<file path="config.mk">
export PLATFORM = asap7
export DESIGN_NAME = muldiv_unit
export DESIGN_NICKNAME = d
export VERILOG_FILES = /design/src/rtl/muldiv_unit.sv
export SDC_FILE = /design/constraint.sdc
export NUM_CORES = 1
export LEC_CHECK = 0
export BUFFER_PORTS_ARGS = -buffer_cell BUFx2_ASAP7_75t_R
export CORE_ASPECT_RATIO = 0.5
export CORE_UTILIZATION = 60
export CORNER = BC
export DETAILED_ROUTE_END_ITERATION = 10
export PLACE_DENSITY = 0.89
export SYNTH_ARGS = -nofsm -noshare
export SYNTH_HDL_FRONTEND = slang
export SYNTH_SLANG_ARGS = --single-unit
</file>
<file path="constraint.sdc">
# times in ps, capacitances in fF
create_clock -name cpu_clk -period 630 [get_ports cpu_clk]
set_input_delay 63 -clock cpu_clk [delete_from_list [all_inputs] [get_ports cpu_clk]]
set_output_delay 63 -clock cpu_clk [all_outputs]
set_load 2 [all_outputs]
</file>
<file path="src/rtl/muldiv_unit.sv">
// Iterative 16-bit unsigned multiply/divide unit.
// Writes lo/quotient and then hi/remainder back to the register file on two consecutive cycles.
module muldiv_unit #(
    parameter int WIDTH = 16,
    parameter int SEL_W = 4
) (
    input  logic             cpu_clk,
    input  logic             cpu_rst,
    input  logic             start,
    input  logic             op,
    input  logic [WIDTH-1:0] a_in,
    input  logic [WIDTH-1:0] b_in,
    input  logic [SEL_W-1:0] dst_lo,
    input  logic [SEL_W-1:0] dst_hi,
    output logic             busy,
    output logic             done,
    output logic             wb_we,
    output logic [SEL_W-1:0] wb_dst,
    output logic [WIDTH-1:0] wb_val,
    output logic             div_by_zero
);

    typedef enum logic [1:0] {IDLE, CALC, WB_LO, WB_HI} state_t;

    state_t           state;
    logic             op_div;
    logic [WIDTH-1:0] opnd;
    logic [WIDTH-1:0] acc_hi;
    logic [WIDTH-1:0] acc_lo;
    logic [SEL_W-1:0] dlo;
    logic [SEL_W-1:0] dhi;
    logic [4:0]       cnt;

    logic [WIDTH:0]   sum;
    logic [WIDTH:0]   shifted;
    logic [WIDTH-1:0] nxt_hi;
    logic [WIDTH-1:0] nxt_lo;

    // acc_hi/acc_lo hold {product hi, multiplier} for MULU and {remainder, dividend/quotient} for DIVU
    always_comb begin
        sum     = {1'b0, acc_hi} + (acc_lo[0] ? {1'b0, opnd} : '0);
        shifted = {acc_hi, acc_lo[WIDTH-1]};
        nxt_hi  = sum[WIDTH:1];
        nxt_lo  = {sum[0], acc_lo[WIDTH-1:1]};
        if (op_div) begin
            if (shifted >= {1'b0, opnd}) begin
                nxt_hi = WIDTH'(shifted - {1'b0, opnd});
                nxt_lo = {acc_lo[WIDTH-2:0], 1'b1};
            end else begin
                nxt_hi = shifted[WIDTH-1:0];
                nxt_lo = {acc_lo[WIDTH-2:0], 1'b0};
            end
        end
    end

    always_ff @(posedge cpu_clk or posedge cpu_rst) begin
        if (cpu_rst) begin
            state       <= IDLE;
            op_div      <= 1'b0;
            opnd        <= '0;
            acc_hi      <= '0;
            acc_lo      <= '0;
            dlo         <= '0;
            dhi         <= '0;
            cnt         <= '0;
            busy        <= 1'b0;
            done        <= 1'b0;
            wb_we       <= 1'b0;
            wb_dst      <= '0;
            wb_val      <= '0;
            div_by_zero <= 1'b0;
        end else begin
            case (state)
                IDLE: begin
                    if (start) begin
                        op_div      <= op;
                        dlo         <= dst_lo;
                        dhi         <= dst_hi;
                        div_by_zero <= 1'b0;
                        busy        <= 1'b1;
                        cnt         <= 5'(WIDTH);
                        acc_hi      <= '0;
                        if (op && (b_in == '0)) begin
                            div_by_zero <= 1'b1;
                            acc_hi      <= a_in;
                            wb_we       <= 1'b1;
                            wb_dst      <= dst_lo;
                            wb_val      <= '1;
                            state       <= WB_LO;
                        end else begin
                            opnd   <= op ? b_in : a_in;
                            acc_lo <= op ? a_in : b_in;
                            state  <= CALC;
                        end
                    end
                end
                CALC: begin
                    acc_hi <= nxt_hi;
                    acc_lo <= nxt_lo;
                    cnt    <= cnt - 5'd1;
                    // Final step result goes straight into the registered write port
                    if (cnt == 5'd1) begin
                        wb_we  <= 1'b1;
                        wb_dst <= dlo;
                        wb_val <= nxt_lo;
                        state  <= WB_LO;
                    end
                end
                WB_LO: begin
                    wb_dst <= dhi;
                    wb_val <= acc_hi;
                    done   <= 1'b1;
                    state  <= WB_HI;
                end
                WB_HI: begin
                    wb_we  <= 1'b0;
                    wb_dst <= '0;
                    wb_val <= '0;
                    done   <= 1'b0;
                    busy   <= 1'b0;
                    state  <= IDLE;
                end
                default: state <= IDLE;
            endcase
        end
    end

endmodule

</file>
==> results of run 1 <==
-- flip-flops by register name, summed over array words and instances, names as in the netlist, 2 cells and up --
| register | cells |
|---|---|
| opnd | 16 |
| wb_val | 16 |
| dhi | 4 |
| acc_lo | 16 |
| acc_hi | 16 |
| wb_dst | 4 |
| dlo | 4 |
| cnt | 5 |
| state | 2 |
-- report_power, final --
part	switching, mW	total [mW]	leakage (nW)	internal [mW]
Clock	0.0850	0.134	1.30	0.0491
Combinational	0.786	1.78	56.9	0.994
Sequential	0.199	0.578	10.6	0.379
Total	1.07	2.49	68.8	1.42
-- layout make-up --
cell class	count	share of cell area, %
tie cells	88	3.16
clock inverters	6	0.659
flip-flops and latches	88	27.4
clock buffers	10	0.899
multi-input cells	660	58.2
repair buffers	71	4.30
inverters	98	3.64
well taps	70	1.68
-- placed cells by master (no fill, tap or decap), types with 4 or more instances in the layout --
| cell type | count |
|---|---|
| NAND2x1 | 79 |
| OR4x1 | 14 |
| INVx2 | 6 |
| BUFx2 | 67 |
| OA211x2 | 45 |
| AOI22x1 | 5 |
| OR3x1 | 24 |
| DFFASRHQNx1 | 88 |
| AND4x1 | 10 |
| NOR2x1 | 25 |
| INVx5 | 4 |
| XNOR2x2 | 51 |
| OAI21x1 | 13 |
| OR2x2 | 31 |
| AOI21x1 | 33 |
| AND2x2 | 42 |
| AO21x1 | 76 |
| XOR2x2 | 6 |
| AO221x1 | 17 |
| INVx1 | 91 |
| BUFx4 | 9 |
| OA22x2 | 4 |
| OR5x1 | 6 |
| AND3x1 | 18 |
| TIEHIx1 | 88 |
| MAJx2 | 13 |
| AO22x1 | 5 |
| OA21x2 | 119 |
| BUFx3 | 4 |
-- final timing paths --
| check | start | endpoint |
|---|---|---|
| setup / recovery | state[0] | wb_val[3] |
| hold / removal | dst_hi[2] | dhi[2] |
| setup reg to reg | state[0] | wb_val[3] |
| hold reg to reg | done | done |
| max in group asynchronous | cpu_rst | acc_hi[7] |
| min in group asynchronous | cpu_rst | wb_val[5] |
-- metrics by stage --
stage	cells	worst slack [ps]	cell area (um^2)	utilization [%]
2_1_floorplan	1013	264	119	-
6_report	1091	220	122	66.0
4_1_cts	1091	231	122	66.0
5_1_grt	1091	209	122	66.0
3_5_place_dp	1075	210	120	65.0
3_3_place_gp	1075	215	120	65.0
-- worst register-to-register path: stages (launching register included) --
cell         delay [ps]
DFFASRHQNx1         106
INVx1                50
AND2x2               47
OA21x2               31
AO21x1               56
INVx1                74
OA21x2               32
-- layer usage --
layer / GRT usage (%) / wire length (um) / vias to the layer above
M2: 31.6 / 879 / 4973
M3: 25.2 / 1270 / 978
M7: 0 / 0 / -
M4: 3.77 / 481 / 123
M1: - / - / 3262
M5: 3.30 / 104 / 4
M6: 0 / 3 / 0
-- kinds of logic after synthesis --
kind of cell	synth area share [%]
buf+inv	9.20
other cells	0.0381
xor+xnor	8.42
flops	29.1
simple gates	20.2
compound gates	31.3
fa+ha+maj	1.84
==> results.md, run 1 <==
* Status: complete, no violations
* Max-slew violation count at 0
* Crit path time final at 410 ps
* ANT cells at 0
* Min-Delay Path Class: in -> reg
* Total power at 2.49 mW
* Hold path depth at 2
* Remaining Overflow, GRT at 0
* Post-CTS setup buffers at 0
* Setup crit start kind: register
* CTS Buf Count at 9
* Netlist cell types at 43
* CP endpoint kind: register
* Worst setup path class: reg -> reg
* CTS tree: built
* R2R cell count at 6
* RSZ-0062 raised after global routing: false
* CP max FO at 30
* Vias at slightly above 9000
* Fin. Hold Viols at 0
* Setup violations, final at 0
* Worst skew pair latency at roughly 53 ps
* Power Dens Cells at 20500 nW/um^2
* Initial Util at 62.3%
* LEAKAGE at approximately 69 nW
* Clk_skew at slightly below 5 ps
* FF+latch count, synth at 88
* Final Wtd Congestion at a little over 0.6
* Port bufs at between 60 and 70
* Fillers at just over 900
* Crit-path cells: INVx1, AND2x2, OA21x2, AO21x1, INVx1, OA21x2
* Antenna violation net count after detailed routing at 0
* Multi-input logic area at between 70 and 80 um^2
* Resized Gates After CTS at 0
* Critical Path RT at around 670 ps
* Reg clk slew, reported paths at ~22 ps
* CP max stage delay at approximately 110 ps
* Global-route wire length before repair at approximately 4200 um
* Initial DRC Count at 250
* Die height at 11.8 um
* Top post-synthesis cells by area: DFFASRHQNx1 29%, OA21x2 11%, XNOR2x2 7.1%, NAND2x1 6.0%, AO21x1 5.8%
* CTS Sinks at 88
* Vias in the first global route at 8012
* Initial DRT Pass Iterations at 4
* Total routed wirelength at about 2700 um
* All-Layer GR Usage at 13.1%
* Max clock buf depth at 2
* Nets at around 1100
* Hold Buf Count CTS at 0
* I/O pin total at 68
* Yosys top cell area share at between 20% and 30%
* DP HPWL at between 1500 and 2000 um
* Avg Cell Area, Syn at around 0.12 um^2
* Most numerous cell in the Yosys netlist: OA21x2
* Critical path depth at 6
* Ratio of cells with drive above 1 in the final layout at 40.4%
* Slew Limit Headroom at a little over a quarter
* MaxCap Viol Count at 0
* H-Tree Level Count at 3
* Tcrit/Tclk final at 65.0%
* Largest net degree at the start of global routing at 59
* WL/cell at roughly 2.5 um
* Synth Instances at 926
* Die area at approximately 250 um^2
* YS warnings at 1
* Cell family with most CP delay: buffers and inverters
* DRC viols at 0
* Async set-reset flop share out of synthesis at 100%
* Largest area contributor in the netlist: DFFASRHQNx1
* Vias/cell at about 8.6
* # rows at 35
* Min Hold Slack at approximately 23 ps
* Setup TNS at 0 ps
* WP buf/inv at 2
* Die Wd at around 22 um
* Fmax at 2440 MHz
* Most frequent cells after synthesis: 119 x OA21x2, 92 x INVx1, 88 x DFFASRHQNx1
* Max VDD drop at between 5000 and 6000 uV
* Post-synth top flop: DFFASRHQNx1
* Critical Path AT at 448 ps
* Slowest CP cell: DFFASRHQNx1
* Clock Root Buffer: BUFx4
* Layout overhead on the synthesized area at 5.97%
* Syn Std Cell Area at about 110 um^2
* Sequential cell area at ~33 um^2
* Reg2reg setup slack at 220 ps
* Core area at approximately 180 um^2
* Worst Max-Slew Pin Slew at between 200 and 250 ps
* Post-synthesis sequential area ratio at between 20% and 30%
No activity file was read; power rests on OpenSTA's default activity.
==> run 2: changes to the inputs <==
Clock period 630 ps to 430 ps, I/O delays scaled along.
==> results.md, run 2 (synthesis gave the netlist of run 1 again) <==
* Port bufs at 67
* Global-route wire length before repair at around 4200 um
* Crit path time final at between 300 and 400 ps
* All-Layer GR Usage at 13.0%
* Largest net degree at the start of global routing at 46
* Setup TNS at 0 ps
* Switching share of total power at 42.9%
* Post-CTS setup buffers at 0
* RSZ-0062 raised after global routing: false
* Initial DRC Count at about 300
* Grt peak-use layer: M2
* Clock Root Buffer: BUFx4
* Setup crit start kind: register
* Max clock buf depth at 2
* H-Tree Level Count at 3
* Power Dens Cells at slightly below 30000 nW/um^2
* Clock share of power at 5.4%
* Critical Path RT at 479 ps
* Nets at about 1100
* Reg clk slew, reported paths at approximately 25 ps
* CTS tree: built
* MaxCap Viol Count at 0
* Hold worst-path end: acc_hi[12]
* Fmax at between 2000 and 3000 MHz
* Psw at between 1.5 and 2 mW
* Sequential cell area at ~33 um^2
* Combinational power share at a little under three quarters
* Critical Path AT at between 400 and 500 ps
* Min-Delay Path Class: in -> reg
* Worst setup path class: reg -> reg
* Most common cell after layout, fill and taps aside: OA21x2
* Reg2reg start: opnd[4]
* CTS Sinks at between 80 and 90
* Worst skew pair latency at roughly 52 ps
* Slew Limit Headroom at between 40% and 50%
* Status: complete, no violations
* # rows at 35
* Initial DRT Pass Iterations at 4
* LEAKAGE at roughly 69 nW
* Die height at ~12 um
* Hold Path Origin: a_in[12]
* Clk_skew at approximately 5.8 ps
* DP HPWL at between 1500 and 2000 um
* Fin. Hold Viols at 0
* Max VDD drop at approximately 6900 uV
* Seq pwr share at 22.6%
* Worst setup margin at between 70 and 80 ps
* Resized Gates After CTS at 0
* Hold Buf Count CTS at 0
* WL/cell at roughly 2.5 um
* CTS Buf Count at 9
* Final Wtd Congestion at between 0.6 and 0.7
* Die Wd at approximately 22 um
* Post-layout util at about two thirds
* Pint at 2.08 mW
* ANT cells at 0
* Die area at approximately 250 um^2
* Vias in the first global route at between 8000 and 9000
* Min Hold Slack at 3.86 ps
* Grt M3 use at between 20 and 25%
* Max-slew violation count at 0
* Pre-CTS WS at roughly 80 ps
* M2 usage at between 30% and 40%
* Multi-input logic area at slightly above 70 um^2
* Layout overhead on the synthesized area at 6.33%
* Total routed wirelength at between 2000 and 3000 um
* Fillers at roughly 940
* CP max FO at 13
* Reg-to-reg critical path endpoint: acc_hi[6]
* Vias/cell at ~8.5
* R2R cell count at 10
* Worst Max-Slew Pin Slew at 184 ps
* Reg2reg setup slack at between 70 and 80 ps
* DRC viols at 0
* Ratio of cells with drive above 1 in the final layout at between 40% and 50%
* Hold path depth at 3
* Antenna violation net count after detailed routing at 0
* Tcrit/Tclk final at between 80% and 90%
* I/O pin total at about 70
* Commonest cells after routing, fill and taps aside: 119 x OA21x2, 91 x INVx1, 88 x DFFASRHQNx1, 88 x TIEHIx1, 79 x NAND2x1
* Initial Util at between 60% and 70%
* Setup violations, final at 0
* CP endpoint kind: register
* Core area at 184 um^2
* Vias at 9283
* Remaining Overflow, GRT at 0
* M4 usage at ~4.2%
-- run 2: cell types whose count changed in the layout (fill, tap and decap cells not counted), sizes merged --
cell,previous run,this run
BUF,81,89
CKINVDC,1,0
-- run 2: worst max path at each step --
stage	start	to	slack [ps]	cells after the start
after detailed placement	acc_hi[0]	acc_hi[15]	82	13
after global placement	acc_hi[0]	acc_hi[15]	90	13
after CTS	acc_hi[0]	acc_hi[15]	80	13
after floorplan	acc_lo[0]	acc_hi[15]	64	15
after global routing	opnd[4]	acc_hi[6]	70	10
final	opnd[4]	acc_hi[6]	76	10
-- run 2: routing by layer --
layer / vias up / wire length (um)
M7: - / 0
M4: 114 / 480
M6: 0 / 0
M3: 934 / 1250
M1: 3277 / -
M2: 4958 / 886
M5: 0 / 102
-- run 2: metrics by stage --
step | instances | instance area [um^2] | power (mW)
detailed placement | 1082 | 120 | 3.40
global placement | 1082 | 120 | 3.37
CTS | 1098 | 122 | 3.60
finish | 1098 | 122 | 3.64
floorplan | 1013 | 119 | 3.20
global route | 1098 | 122 | 3.73
-- run 2: power by group through the flow --
stage               Sequential, mW  Combinational [mW]  Clock [mW]
floorplan                    0.667                2.53           0
global placement             0.823                2.55           0
detailed placement           0.828                2.58           0
CTS                          0.817                2.58       0.197
global route                 0.834                2.69       0.206
finish                       0.822                2.62       0.198
-- run 2: cell type report --
type	instances	share of cell area, %
multi-input cells	660	58.0
flip-flops and latches	88	27.3
repair buffers	78	4.79
inverters	98	3.63
tie cells	88	3.15
well taps	70	1.67
clock buffers	11	1.00
clock inverters	5	0.382
-- run 2: worst max-delay path: stages, from the launching register on --
cell	delay, ps
DFFASRHQNx1	77
INVx1	21
NAND2x1	16
AND4x1	32
AND3x1	26
OA211x2	25
OA21x2	30
NOR2x2	29
OR4x1	32
OA211x2	28
AO222x2	28
==> run 3: changes to the inputs <==
Settings changed: CORE_UTILIZATION 60 to 56, PLACE_DENSITY 0.89 to 0.88.
Clock period 430 ps to 320 ps, I/O delays scaled along.
==> results.md, run 3 (synthesis gave the netlist of run 1 again) <==
* WP buf/inv at 2
* Reg2reg setup slack at -0.2 ps
* Vias in the first global route at ~8500
* Port bufs at 67
* Largest net degree at the start of global routing at between 40 and 50
* ANT cells at 0
* Critical Path AT at approximately 360 ps
* Tcrit/Tclk final at 100%
* Max VDD drop at between 10000 and 15000 uV
* Reg clk slew, reported paths at between 20 and 25 ps
* Die area at about 270 um^2
* Initial Util at a little under three fifths
* Worst Max-Slew Pin Slew at roughly 140 ps
* Cell family with most CP delay: compound AO/OA/AOI/OAI gates
* CP endpoint kind: register
* Vias/cell at 8.08
* Clk_skew at between 4 and 5 ps
* Total routed wirelength at 2750 um
* Critical Path RT at roughly 360 ps
* CP max FO at 4
* MaxCap Viol Count at 0
* Max clock buf depth at 2
* RSZ-0062 raised after global routing: true
* Setup crit start kind: register
* WL M3 at roughly 1300 um
* Vias at 9552
* Worst setup path end: acc_hi[11]
* WL/cell at ~2.3 um
* Initial DRC Count at between 300 and 400
* Hold path depth at 3
* Layout overhead on the synthesized area at 13.5%
* DP HPWL at between 2000 and 2500 um
* CP max stage delay at between 50 and 60 ps
* Min Hold Slack at around 3.4 ps
* CTS tree: built
* Ratio of cells with drive above 1 in the final layout at a little under half
* Placed cell areas at approximately 130 um^2
* Power Dens Cells at approximately 40000 nW/um^2
* Slew Limit Headroom at between 50% and 60%
* Reg-to-reg critical path endpoint: acc_hi[11]
* Remaining Overflow, GRT at 0
* Routed M2 length at approximately 900 um
* Fin. Hold Viols at 0
* Final Wtd Congestion at ~0.6
* Reg2reg start: acc_lo[0]
* H-Tree Level Count at 3
* Core area at just over 200 um^2
* Total power at about 5.1 mW
* Setup violations, final at 1
* Die Wd at approximately 22 um
* DRC viols at 0
* Worst setup margin at -0.223 ps
* DR WL M4 at 485 um
* # rows at 37
* R2R cell count at 13
* Critical path depth at 13
* CTS Sinks at 88
* Die height at 12.1 um
* Most common cell after layout, fill and taps aside: OA21x2
* Nets at between 1000 and 1500
* Crit path time final at 320 ps
* Crit-path cells: OR3x1, INVx2, FAx1, OR2x2, MAJx2, OA21x2, OAI21x1, AO32x2, BUFx3, XNOR2x2, NAND2x1, OA211x2, OA22x2
* All-Layer GR Usage at 12.2%
* Worst skew pair latency at between 50 and 60 ps
* Worst setup path class: reg -> reg
* Status: complete, but fails checks
* Post-route cell area at 130 um^2
* Initial DRT Pass Iterations at 4
* CP Launch Point: acc_lo[0]
* Global-route wire length before repair at ~4300 um
* Clock Root Buffer: BUFx4
* Max-slew violation count at 0
* Failing checks: negative setup slack
* Min-Delay Path Class: in -> reg
* Commonest cells after routing, fill and taps aside: 119 x OA21x2, 90 x INVx1, 88 x DFFASRHQNx1, 88 x TIEHIx1, 84 x BUFx2
* LEAKAGE at between 70 and 80 nW
* Antenna violation net count after detailed routing at 0
* CTS Buf Count at 9
* Slowest CP cell: DFFASRHQNx1
* Fmax at approximately 3100 MHz
* I/O pin total at just under 70
[run 3: power by group]
part / internal (mW) / leakage [nW] / switching (mW)
sequential: 0.746 / 10.6 / 0.209
clock: 0.0910 / 1.38 / 0.182
combinational: 2.12 / 63.4 / 1.79
[run 3: cell type report]
cell class	instances	area, um^2
fill	906	71.5
tie	88	3.85
clock buffer	9	0.919
inverter	98	4.45
clock inverter	7	1.65
sequential	88	33.4
multi-input combinational	660	71.0
tap	74	2.16
timing repair buffer	158	12.9
[run 3: repair_timing]
action                                 4_1_cts  5_1_grt
resized for setup                            0        4
hold buffers                                11        5
pin swaps                                    1        8
endpoints found under the hold margin       11        5
gates cloned                                 0        1
setup endpoints to repair                    1        2
setup buffers                                2        4
[run 3: worst min-delay path by stage]
stage                    from    endpoint  slack, ps
floorplan            a_in[12]  acc_hi[12]         33
global placement       cnt[1]      cnt[1]         46
detailed placement    opnd[5]     opnd[5]         47
CTS                   a_in[6]   acc_hi[6]       0.02
global route        dst_hi[0]      dhi[0]        0.7
finish              dst_lo[1]      dlo[1]          3
[run 3: worst min-delay path: stages]
cell	delay, ps
BUFx2	11
BUFx2	13
OA21x2	16
[run 3: routing by layer]
| layer | global-route usage, % | up-vias |
|---|---|---|
| M7 | 0 | - |
| M6 | 0 | 0 |
| M5 | 2.59 | 2 |
| M4 | 4.07 | 104 |
| M3 | 23.7 | 978 |
| M2 | 29.4 | 5031 |
| M1 | - | 3437 |
[run 3: metrics by stage]
stage / utilization (%) / worst slack, ps / setup TNS, ps / cells
after floorplan: - / -10.6 / -14.4 / 1013
after global placement: 62.4 / 9.01 / 0 / 1143
after detailed placement: 62.4 / 3.26 / 0 / 1143
after CTS: 64.1 / 2.98 / 0 / 1172
after global routing: 64.6 / -3.02 / -7.60 / 1182
final: 64.6 / -0.223 / -0.223 / 1182
